<file path="src/rtl/bram_mac_engine.sv">
// Dot-product engine: reads N operand pairs from two BRAM ports, multiplies each pair, and accumulates the sum.
// Optional build macro BRAM_MAC_ACC_SAT_EN makes the accumulator saturate instead of wrapping.
module bram_mac_engine #(
  parameter int DATA_W = 32,
  parameter int ADDR_W = 5,
  parameter int DEPTH  = 32,
  parameter int ACC_W  = 64
) (
  input  logic                  clk,
  input  logic                  rst,
  input  logic                  start,
  input  logic [ADDR_W:0]       len,
  output logic                  mem_en,
  output logic [ADDR_W-1:0]     mem_addr,
  input  logic [DATA_W-1:0]     dout_A,
  input  logic [DATA_W-1:0]     dout_B,
  output logic [2*DATA_W-1:0]   prod_out,
  output logic                  prod_valid,
  output logic [ACC_W-1:0]      result,
  output logic                  result_valid,
  output logic                  done,
  output logic                  busy,
  output logic                  overflow
);

  typedef enum logic [1:0] {IDLE, READ, DRAIN, DONE} state_t;

  localparam logic [ADDR_W:0] DEPTH_L = (ADDR_W+1)'(DEPTH);

  state_t              state;
  logic [ADDR_W:0]     len_p0;
  logic                vld_p1;
  logic [ACC_W-1:0]    acc_p2;
  logic [ACC_W:0]      sum_p2;

  // Returns {carry, sum}; in saturating builds a carry pins the sum at the maximum.
  function automatic logic [ACC_W:0] acc_add(input logic [ACC_W-1:0] a,
                                             input logic [2*DATA_W-1:0] p);
    logic [ACC_W:0] s;
    s = {1'b0, a} + {{(ACC_W+1-2*DATA_W){1'b0}}, p};
`ifdef BRAM_MAC_ACC_SAT_EN
    if (s[ACC_W]) s = {1'b1, {ACC_W{1'b1}}};
`endif
    return s;
  endfunction

  assign sum_p2 = acc_add(acc_p2, prod_out);

  always_ff @(posedge clk or posedge rst) begin
    if (rst) begin
      state        <= IDLE;
      len_p0       <= '0;
      mem_en       <= 1'b0;
      mem_addr     <= '0;
      vld_p1       <= 1'b0;
      prod_out     <= '0;
      prod_valid   <= 1'b0;
      acc_p2       <= '0;
      result       <= '0;
      result_valid <= 1'b0;
      done         <= 1'b0;
      busy         <= 1'b0;
      overflow     <= 1'b0;
    end else begin
      done <= 1'b0;

      // Stage 1: BRAM data returns one cycle after the read is issued
      vld_p1 <= mem_en;

      // Stage 2: full-width unsigned product
      prod_valid <= vld_p1;
      if (vld_p1)
        prod_out <= {{DATA_W{1'b0}}, dout_A} * {{DATA_W{1'b0}}, dout_B};

      // Stage 3: accumulate; overflow stays set until the next accepted start
      if (prod_valid) begin
        acc_p2   <= sum_p2[ACC_W-1:0];
        overflow <= overflow | sum_p2[ACC_W];
      end

      case (state)
        IDLE: begin
          if (start) begin
            acc_p2       <= '0;
            overflow     <= 1'b0;
            result_valid <= 1'b0;
            busy         <= 1'b1;
            if (len != '0) begin
              len_p0   <= (len > DEPTH_L) ? DEPTH_L : len;
              mem_en   <= 1'b1;
              mem_addr <= '0;
              state    <= READ;
            end else begin
              state <= DONE;
            end
          end
        end
        READ: begin
          if ({1'b0, mem_addr} == len_p0 - 1'b1) begin
            mem_en <= 1'b0;
            state  <= DRAIN;
          end else begin
            mem_addr <= mem_addr + 1'b1;
          end
        end
        DRAIN: begin
          // The last product is accumulated on the same edge that leaves DRAIN.
          if (!mem_en && !vld_p1)
            state <= DONE;
        end
        DONE: begin
          result       <= acc_p2;
          done         <= 1'b1;
          result_valid <= 1'b1;
          busy         <= 1'b0;
          state        <= IDLE;
        end
        default: state <= IDLE;
      endcase
    end
  end

endmodule

</file>
<file path="config.mk">
export PLATFORM = ihp-sg13g2
export DESIGN_NAME = bram_mac_engine
export DESIGN_NICKNAME = d
export VERILOG_FILES = /design/src/rtl/bram_mac_engine.sv
export SDC_FILE = /design/constraint.sdc
export NUM_CORES = 2
export LEC_CHECK = 0
export BUFFER_PORTS_ARGS = -buffer_cell sg13g2_buf_2
export CAP_MARGIN = 20
export CORE_MARGIN = 22
export CORE_UTILIZATION = 56
export DETAILED_ROUTE_END_ITERATION = 7
export GPL_TIMING_DRIVEN = 0
export HOLD_SLACK_MARGIN = 0.02
export PLACE_DENSITY = 0.68
export SLEW_MARGIN = 40
export SYNTH_ARGS = -nofsm -noshare
export SYNTH_HDL_FRONTEND = slang
export SYNTH_SLANG_ARGS = --single-unit
</file>
<file path="constraint.sdc">
create_clock -name clk -period 8.9 [get_ports clk]
set_input_delay 1.78 -clock clk [delete_from_list [all_inputs] [get_ports clk]]
set_output_delay 1.78 -clock clk [all_outputs]
set_load 0.02 [all_outputs]
</file>
<file path="ihp-sg13g2_excerpts/config.mk">
# From ihp-sg13g2/config.mk (excerpt)
# A value set with ?= is a default, which the design's own settings replace.
export DONT_USE_CELLS += \
sg13g2_lgcp_1 \
sg13g2_sighold \
sg13g2_slgcp_1 \
sg13g2_dfrbp_2
export IO_PLACER_V ?= Metal2
export IO_PLACER_H ?= Metal3
export MIN_ROUTING_LAYER    ?= Metal2
export MAX_ROUTING_LAYER    ?= Metal5
</file>
<file path="ihp-sg13g2_excerpts/tech.lef">
# From ihp-sg13g2/lef/sg13g2_tech.lef (excerpt)
LAYER Metal1
  TYPE ROUTING ;
  DIRECTION HORIZONTAL ;
  PITCH 0.42 ;
  WIDTH 0.16 ;
END Metal1
LAYER Metal2
  TYPE ROUTING ;
  DIRECTION VERTICAL ;
  PITCH 0.48 ;
  WIDTH 0.20 ;
END Metal2
LAYER Metal3
  TYPE ROUTING ;
  DIRECTION HORIZONTAL ;
  PITCH 0.42 ;
  WIDTH 0.20 ;
END Metal3
LAYER Metal4
  TYPE ROUTING ;
  DIRECTION VERTICAL ;
  PITCH 0.48 ;
  WIDTH 0.20 ;
END Metal4
LAYER Metal5
  TYPE ROUTING ;
  DIRECTION HORIZONTAL ;
  PITCH 0.42 ;
  WIDTH 0.20 ;
END Metal5
# From ihp-sg13g2/lef/sg13g2_stdcell.lef (excerpt)
SITE CoreSite
  CLASS CORE ;
  SIZE 0.48 BY 3.78 ;
END CoreSite
</file>
<file path="ihp-sg13g2_excerpts/setRC.tcl">
# From ihp-sg13g2/setRC.tcl (excerpt)
# kohm/um and pF/um, for estimates until the routed wires are extracted.
set_layer_rc -layer Metal2 -resistance 2.53519E-03 -capacitance 1.69121E-04
set_layer_rc -layer Metal3 -resistance 1.54329E-03 -capacitance 1.82832E-04
set_layer_rc -layer Metal4 -resistance 6.31424E-04 -capacitance 1.66454E-04
set_layer_rc -layer Metal5 -resistance 6.84051E-04 -capacitance 8.57431E-05
set_wire_rc -signal -resistance 2.07259E-03 -capacitance 1.73072E-04
set_wire_rc -clock -resistance 2.48603E-03 -capacitance 1.44812E-04
</file>
<file path="ihp-sg13g2_excerpts/cells.lib">
/* An excerpt, not the whole library; the values are those that the flow read. It holds, for a
   selection of cell families, the type with the most instances after synthesis. Some cells of the
   worst setup path after synthesis are included. Delay tables are given for some arcs of that path.
   Further tables are examples, with their first few index points only. Other cells, attributes and
   tables are omitted. */
/* ihp-sg13g2/lib/sg13g2_stdcell_typ_1p20V_25C.lib */
library (sg13g2_stdcell_typ_1p20V_25C) {
  delay_model : table_lookup;
  capacitive_load_unit (1,pf);
  leakage_power_unit : "1pW";
  time_unit : "1ns";
  voltage_unit : "1V";
  input_threshold_pct_fall : 50;
  input_threshold_pct_rise : 50;
  nom_temperature : 25;
  nom_voltage : 1.2;
  output_threshold_pct_fall : 50;
  output_threshold_pct_rise : 50;
  slew_lower_threshold_pct_fall : 20;
  slew_lower_threshold_pct_rise : 20;
  slew_upper_threshold_pct_fall : 80;
  slew_upper_threshold_pct_rise : 80;
  operating_conditions (sg13g2_stdcell_typ_1p20V_25C) {
    process : 1;
    temperature : 25;
    voltage : 1.2;
  }
  power_lut_template (POWER_7x7ds1) {
    variable_1 : input_transition_time;
    variable_2 : total_output_net_capacitance;
  }
  lu_table_template (TIMING_DELAY_7x7ds1) {
    variable_1 : input_net_transition;
    variable_2 : total_output_net_capacitance;
  }
  cell (sg13g2_buf_4) {
    area : 14.5152;
    pin (X) {
      direction : "output";
      function : "A";
      timing () {
        related_pin : "A";
        timing_sense : positive_unate;
        timing_type : combinational;
        cell_fall (TIMING_DELAY_7x7ds1) {
          index_1 ("0.0186, 0.0966, 0.174, 0.3294, 0.6408, 1.263, 2.5074");
          index_2 ("0.001, 0.0936, 0.156, 0.2592, 0.432, 0.72, 1.2");
          values ( \
            "0.0624446, 0.126646, 0.162059, 0.219971, 0.3164, 0.47678, 0.744084", \
            "0.0998451, 0.165055, 0.200625, 0.258456, 0.354944, 0.515315, 0.782426", \
            "0.124525, 0.191821, 0.227359, 0.285247, 0.381483, 0.541902, 0.809068", \
            "0.159644, 0.231784, 0.267445, 0.325087, 0.421314, 0.581694, 0.848629", \
            "0.206049, 0.287523, 0.324136, 0.381138, 0.476863, 0.636349, 0.903047", \
            "0.260422, 0.356317, 0.393672, 0.451581, 0.546171, 0.704788, 0.970741", \
            "0.316414, 0.433542, 0.476436, 0.536923, 0.632485, 0.792146, 1.05667" \
          );
        }
      }
    }
    pin (A) {
      direction : "input";
      capacitance : 0.00370215;
      rise_capacitance : 0.0038592;
      fall_capacitance : 0.00354511;
    }
  }
  cell (sg13g2_mux2_1) {
    area : 18.144;
    pin (X) {
      direction : "output";
      function : "(!S*A0)+(S*A1)";
      timing () {
        related_pin : "A1";
        timing_sense : positive_unate;
        timing_type : combinational;
        cell_rise (TIMING_DELAY_7x7ds1) {
          index_1 ("0.0186, 0.0966, 0.174, 0.3294, 0.6408, 1.263, 2.5074");
          index_2 ("0.001, 0.0234, 0.039, 0.0648, 0.108, 0.18, 0.3");
          values ( \
            "0.0739772, 0.147182, 0.190821, 0.262339, 0.381917, 0.58114, 0.91278", \
            "0.10688, 0.181721, 0.225516, 0.297168, 0.416751, 0.61599, 0.948034", \
            "0.128941, 0.206308, 0.25024, 0.32202, 0.441679, 0.640791, 0.972701", \
            "0.160148, 0.242939, 0.28699, 0.358847, 0.478802, 0.678058, 1.00997", \
            "0.203497, 0.297555, 0.341776, 0.413615, 0.533619, 0.732956, 1.0646", \
            "0.258935, 0.371554, 0.417337, 0.490087, 0.608886, 0.808814, 1.13903", \
            "0.327581, 0.465905, 0.518083, 0.59248, 0.712915, 0.912528, 1.24421" \
          );
        }
      }
    }
    pin (A0) {
      direction : "input";
      capacitance : 0.00278055;
      rise_capacitance : 0.00282301;
      fall_capacitance : 0.00273808;
    }
    pin (A1) {
      direction : "input";
      capacitance : 0.00288461;
      rise_capacitance : 0.0029269;
      fall_capacitance : 0.00284232;
    }
    pin (S) {
      direction : "input";
      capacitance : 0.00505031;
      rise_capacitance : 0.00509659;
      fall_capacitance : 0.00500403;
    }
  }
  cell (sg13g2_nand2_1) {
    area : 7.2576;
    cell_leakage_power : 81.2456;
    pin (Y) {
      direction : "output";
      function : "!(A*B)";
      internal_power () {
        related_pin : "B";
        rise_power (POWER_7x7ds1) {
          index_1 ("0.0186, 0.0966, 0.174");
          index_2 ("0.001, 0.0234");
          values ( \
            "0.00191815, 0.00206323", \
            "0.00176814, 0.00192937", \
            "0.00188254, 0.00186873" \
          );
        }
      }
    }
    pin (A) {
      direction : "input";
      capacitance : 0.00288593;
      rise_capacitance : 0.00292764;
      fall_capacitance : 0.00284422;
    }
    pin (B) {
      direction : "input";
      capacitance : 0.00297812;
      rise_capacitance : 0.00309603;
      fall_capacitance : 0.0028602;
    }
  }
  cell (sg13g2_o21ai_1) {
    area : 9.072;
    cell_leakage_power : 126.64;
    pin (Y) {
      direction : "output";
      function : "!((A1+A2)*B1)";
    }
    pin (A1) {
      direction : "input";
      capacitance : 0.00337155;
      rise_capacitance : 0.00346418;
      fall_capacitance : 0.00327892;
    }
    pin (A2) {
      direction : "input";
      capacitance : 0.0033406;
      rise_capacitance : 0.00352754;
      fall_capacitance : 0.00315366;
    }
    pin (B1) {
      direction : "input";
      capacitance : 0.00320963;
      rise_capacitance : 0.00329962;
      fall_capacitance : 0.00311964;
    }
  }
  cell (sg13g2_xnor2_1) {
    area : 14.5152;
    cell_leakage_power : 194.767;
    pin (Y) {
      direction : "output";
      function : "!(A^B)";
      timing () {
        related_pin : "A";
        timing_sense : non_unate;
        timing_type : combinational;
        cell_rise (TIMING_DELAY_7x7ds1) {
          index_1 ("0.0186, 0.0966, 0.174, 0.3294, 0.6408, 1.263, 2.5074");
          index_2 ("0.001, 0.0234, 0.039, 0.0648, 0.108, 0.18, 0.3");
          values ( \
            "0.0543961, 0.186415, 0.276347, 0.425112, 0.673708, 1.0878, 1.77715", \
            "0.0819378, 0.218583, 0.308879, 0.457737, 0.706543, 1.12047, 1.81123", \
            "0.0990472, 0.246367, 0.337443, 0.486359, 0.735361, 1.15033, 1.8393", \
            "0.12188, 0.295512, 0.392438, 0.544284, 0.793939, 1.20834, 1.89846", \
            "0.150674, 0.374493, 0.486539, 0.652652, 0.911142, 1.32857, 2.01918", \
            "0.186094, 0.487448, 0.627663, 0.825129, 1.11529, 1.55645, 2.25615", \
            "0.232454, 0.638056, 0.827124, 1.08221, 1.43543, 1.94333, 2.70026" \
          );
        }
      }
      internal_power () {
        related_pin : "B";
        rise_power (POWER_7x7ds1) {
          index_1 ("0.0186, 0.0966, 0.174");
          index_2 ("0.001, 0.0234, 0.039");
          values ( \
            "0.00795466, 0.0079216, 0.00774113", \
            "0.00761747, 0.00777512, 0.00773681", \
            "0.00762305, 0.00778906, 0.00773407" \
          );
        }
      }
    }
    pin (A) {
      direction : "input";
      capacitance : 0.00562179;
      rise_capacitance : 0.00565498;
      fall_capacitance : 0.0055886;
    }
    pin (B) {
      direction : "input";
      capacitance : 0.00508831;
      rise_capacitance : 0.00510961;
      fall_capacitance : 0.00506701;
    }
  }
}
</file>
Cells and area after synthesis, for the excerpt's cell types
{"lib_cell": "nand2_1", "count": 1605, "total_area_um2": 11648.4}
{"lib_cell": "xnor2_1", "count": 1551, "total_area_um2": 22513.1}
{"lib_cell": "o21ai_1", "count": 818, "total_area_um2": 7420.9}
{"lib_cell": "mux2_1", "count": 113, "total_area_um2": 2050.3}
{"lib_cell": "buf_4", "count": 83, "total_area_um2": 1204.8}
{"lib_cell": "other types (35)", "count": 4727, "total_area_um2": 55087.0}
{"lib_cell": "total", "count": 8897, "total_area_um2": 99924.4}

Slew, load and delay along the worst setup path after synthesis
OpenSTA, ideal clock, no wires.
{"block": "synth_launch", "path_type": "in2reg", "port_arrival_ns": 1.7800}
{"lib_cell": "buf_8", "pins": "A->X", "edges": "rise->rise", "input_transition_ns": 0.0000, "fanout": 4, "load_pF": 0.0438, "arc_delay_ns": 0.0635, "t_out_ns": 1.8435}
{"lib_cell": "buf_16", "pins": "A->X", "edges": "rise->rise", "input_transition_ns": 0.0343, "fanout": 10, "load_pF": 0.0363, "arc_delay_ns": 0.0706, "t_out_ns": 1.9141}
{"lib_cell": "nand4_1", "pins": "D->Y", "edges": "rise->fall", "input_transition_ns": 0.0237, "fanout": 1, "load_pF": 0.0030, "arc_delay_ns": 0.1006, "t_out_ns": 2.0147}
{"lib_cell": "a21oi_1", "pins": "A2->Y", "edges": "fall->rise", "input_transition_ns": 0.0741, "fanout": 2, "load_pF": 0.0079, "arc_delay_ns": 0.1168, "t_out_ns": 2.1314}
{"lib_cell": "xor2_1", "pins": "B->X", "edges": "rise->rise", "input_transition_ns": 0.0956, "fanout": 1, "load_pF": 0.0056, "arc_delay_ns": 0.1329, "t_out_ns": 2.2644}
{"lib_cell": "xnor2_1", "pins": "A->Y", "edges": "rise->rise", "input_transition_ns": 0.0783, "fanout": 3, "load_pF": 0.0103, "arc_delay_ns": 0.1316, "t_out_ns": 2.3960}
{"lib_cell": "xnor2_1", "pins": "B->Y", "edges": "rise->rise", "input_transition_ns": 0.1274, "fanout": 1, "load_pF": 0.0039, "arc_delay_ns": 0.1176, "t_out_ns": 2.5136}
{"lib_cell": "buf_4", "pins": "A->X", "edges": "rise->rise", "input_transition_ns": 0.0795, "fanout": 6, "load_pF": 0.0307, "arc_delay_ns": 0.1280, "t_out_ns": 2.6415}
{"lib_cell": "mux2_1", "pins": "S->X", "edges": "rise->fall", "input_transition_ns": 0.0493, "fanout": 1, "load_pF": 0.0036, "arc_delay_ns": 0.1592, "t_out_ns": 2.8008}
{"lib_cell": "buf_4", "pins": "A->X", "edges": "fall->fall", "input_transition_ns": 0.0374, "fanout": 3, "load_pF": 0.0140, "arc_delay_ns": 0.0805, "t_out_ns": 2.8813}
{"lib_cell": "xor2_1", "pins": "A->X", "edges": "fall->fall", "input_transition_ns": 0.0265, "fanout": 1, "load_pF": 0.0051, "arc_delay_ns": 0.1018, "t_out_ns": 2.9831}
{"lib_cell": "xnor2_1", "pins": "B->Y", "edges": "fall->rise", "input_transition_ns": 0.0717, "fanout": 1, "load_pF": 0.0039, "arc_delay_ns": 0.0841, "t_out_ns": 3.0671}
{"lib_cell": "[... 23 more ...]"}
{"lib_cell": "a21oi_2", "pins": "A2->Y", "edges": "rise->fall", "input_transition_ns": 0.1305, "fanout": 2, "load_pF": 0.0080, "arc_delay_ns": 0.0938, "t_out_ns": 5.4782}
{"lib_cell": "nor3_2", "pins": "B->Y", "edges": "fall->rise", "input_transition_ns": 0.0583, "fanout": 3, "load_pF": 0.0106, "arc_delay_ns": 0.1205, "t_out_ns": 5.5988}
{"lib_cell": "o21ai_1", "pins": "A2->Y", "edges": "rise->fall", "input_transition_ns": 0.1053, "fanout": 1, "load_pF": 0.0030, "arc_delay_ns": 0.0738, "t_out_ns": 5.6726}
{"lib_cell": "a22oi_1", "pins": "A2->Y", "edges": "fall->rise", "input_transition_ns": 0.0398, "fanout": 2, "load_pF": 0.0086, "arc_delay_ns": 0.1141, "t_out_ns": 5.7867}
{"lib_cell": "o21ai_1", "pins": "A1->Y", "edges": "rise->fall", "input_transition_ns": 0.1130, "fanout": 3, "load_pF": 0.0105, "arc_delay_ns": 0.1218, "t_out_ns": 5.9085}
{"lib_cell": "a21o_1", "pins": "A1->X", "edges": "fall->fall", "input_transition_ns": 0.0881, "fanout": 2, "load_pF": 0.0087, "arc_delay_ns": 0.1408, "t_out_ns": 6.0493}
{"lib_cell": "a22oi_1", "pins": "A1->Y", "edges": "fall->rise", "input_transition_ns": 0.0444, "fanout": 2, "load_pF": 0.0065, "arc_delay_ns": 0.0958, "t_out_ns": 6.1451}
{"lib_cell": "o21ai_1", "pins": "A1->Y", "edges": "rise->fall", "input_transition_ns": 0.0947, "fanout": 1, "load_pF": 0.0036, "arc_delay_ns": 0.0843, "t_out_ns": 6.2294}
{"lib_cell": "buf_4", "pins": "A->X", "edges": "fall->fall", "input_transition_ns": 0.0485, "fanout": 4, "load_pF": 0.0143, "arc_delay_ns": 0.0861, "t_out_ns": 6.3154}
{"lib_cell": "a221oi_1", "pins": "B2->Y", "edges": "fall->rise", "input_transition_ns": 0.0271, "fanout": 1, "load_pF": 0.0051, "arc_delay_ns": 0.1471, "t_out_ns": 6.4626}
{"lib_cell": "xnor2_1", "pins": "B->Y", "edges": "rise->rise", "input_transition_ns": 0.1333, "fanout": 1, "load_pF": 0.0029, "arc_delay_ns": 0.1164, "t_out_ns": 6.5789}
{"lib_cell": "mux2_1", "pins": "A1->X", "edges": "rise->rise", "input_transition_ns": 0.0735, "fanout": 1, "load_pF": 0.0014, "arc_delay_ns": 0.0985, "t_out_ns": 6.6774}
{"block": "synth_path_end", "arrival_ns": 6.6774, "t_required_ns": 8.7817, "setup_slack_ns": 2.1042}

==> metrics.txt <==
Die X-Extent=approximately 470 um; most frequent cells after synthesis=nand2_1, xnor2_1, o21ai_1; Final Hold Viols=0; total CTS buffers=32; FMAX=0.1180 GHz; Synth area leaders=xnor2_1, nand2_1, dfrbpq_1; wirelength, routed=268,800 um; Syn Nets=8,970; simple logic cell fraction of the synthesized area=30.81%; initial antenna violation count=2; Layout area overhead=6.401%; Placement Rows=between 100 and 150; outcome=completed; CTS tree=built; mapped cell area=99,930 um2; DR vias/cell=between 6 and 7; Tightest Hold Check Type=reg -> reg; clock latency on the worst-skew pair=0.25 ns; Reg clk slew, reported paths=0.02 ns; count of cell types in the netlist=40; drt pass-1 iters=5; Tightest Pin Transition=0.4937 ns; die height=466.4 um; xor-xnor portion of the synthesized cell area=between 20% and 30%; Hold Slack=0.2160 ns; largest family of logic cells by synthesized area=simple AND/OR/NAND/NOR gates; Startpoint Class=input port; CP max FO=8; Root Buffer=buf_16; worst path arrival time=8.61 ns; mux contribution to synthesized area=2.052%; Final period util=95.25%; dpl ws=-1.218 ns; first-pass GRT wire length=392,800 um; HPWL after DPL=235,000 um; DR vias=58,842; Total GRT Usage=15.42%; final setup margin=roughly 0.42 ns; Nets=9,573; initial DRC count=~4,000; register area share after synthesis=roughly a tenth; Worst path top cell family by delay=buffers and inverters; Routed Antenna Nets=0; top-count cell post-synth=nand2_1; largest net degree at the start of global routing=9; compound-cell area share of the yosys netlist=between 10% and 20%; H-tree lvl count=2; Syn Inst Count=between 8,000 and 9,000; CP Capture Type=register; Slew Limit Fails=0; critical path's largest stage delay=0.34 ns; max-fanout violation count=0; Slew HR=80.31%; n_taps=0; synthesized flop and latch total=212; Hold Buf Count CTS=0; Yosys warning total=1; vias in the first global route=approximately 55,000; Top-Level Pins=212; CP required=about 9 ns; die area=217,600 um2; syn avg cell area=11.23 um2; share of cells above drive strength 1=just over 7%; ys flop type=dfrbpq_1; Clock Sinks=around 210; RePlAce Congestion=0.5235; Starting Density=between 50 and 60%; Worst R2R Setup Slack=3.23 ns; Synth top area share=22.53%; setup-violating endpoint count in the final report=0; Max clock buf depth=3; remaining global-route overflow=0; number of max-cap violations=0; routed len/inst=28.29 um; clk_skew=~0.012 ns; crit path kind=in -> reg; largest area contributor in the netlist=xnor2_1; port bufs=151; critical-path cell with the highest stage delay=xnor2_1; Core ar.=177,000 um2; clock period minus worst slack=8.477 ns; drt drc=0; Bufs and invs on worst path=22
path summary, 6_finish.rpt:
path	from	end	depth (start not counted)
setup / recovery	dout_A[2]	prod_out[62]$_DFFE_PP0P_	55
hold / removal	vld_p1$_DFF_PP0_	prod_valid$_DFF_PP0_	0
setup reg to reg	acc_p2[0]$_DFF_PP0_	acc_p2[63]$_DFF_PP0_	41
hold reg to reg	vld_p1$_DFF_PP0_	prod_valid$_DFF_PP0_	0
max in group asynchronous	rst	acc_p2[34]$_DFF_PP0_	7
min in group asynchronous	rst	prod_out[39]$_DFFE_PP0P_	4
layout make-up:
cell class / count / area, um2
Timing Repair Buffer: 569 / 4823
Buffer: 915 / 10060
Multi-Input combinational cell: 7532 / 78250
Antenna cell: 1 / 5.443
Inverter: 238 / 1297
Clock inverter: 1 / 10.89
Fill cell: 10347 / 70700
Clock buffer: 33 / 1497
Sequential cell: 212 / 10390
stage by stage:
step           std cells  cell area (um2)  util, %  setup TNS, ns
4_1_cts             9458           105600    59.66              0
3_3_place_gp        9048           101300    57.22              0
3_5_place_dp        9418           104000    58.74         -16.47
2_1_floorplan       8897            99930        -              0
5_1_grt             9500           106300    60.06       -0.01769
6_report            9501           106300    60.06              0
layout by cell type (no fill, tap or decap), drive strengths merged:
cell type and n:
nor4 33, buf 1517, a221oi 46, a21o 144, or2 283, xnor2 1551, or4 7, mux2 113
nor2 718, a22oi 145, nor3 73, antennanp 1, and3 39, inv 239, nand4 117, nand2b 186
or3 35, xor2 478, nor2b 178, a21oi 477, dfrbpq 212, and4 15, nand2 1625, o21ai 818
nand3b 33, and2 319, nand3 99
state kept, by name (all words and copies together) (netlist names):
| signal | count |
|---|---|
| acc_p2 | 64 |
| busy | 1 |
| done | 1 |
| len_p0 | 6 |
| mem_addr | 5 |
| mem_en | 1 |
| overflow | 1 |
| prod_out | 64 |
| prod_valid | 1 |
| result | 64 |
| result_valid | 1 |
| state | 2 |
| vld_p1 | 1 |
kinds of logic after synthesis:
kind of cell | after synthesis
simple gates | 3760
xor+xnor | 2029
compound gates | 1630
buf+inv | 1153
flops | 212
mux | 113
timing repair:
action	in CTS	in global routing
resized for setup	37	83
pin swaps	7	55
setup buffers	6	42
setup endpoints to repair	20	11
hold endpoints to repair	0	0
per-layer routing:
metal	track usage, %	vias up	wire (um)
Metal4	0.5925	92	17520
Metal2	34.15	26731	120600
Metal3	27.40	2265	129300
Metal5	0.1276	-	1435
Metal1	-	29754	-
Power is not shown: default switching activity piles up to over one toggle a cycle in this logic, so the estimate is an artifact.
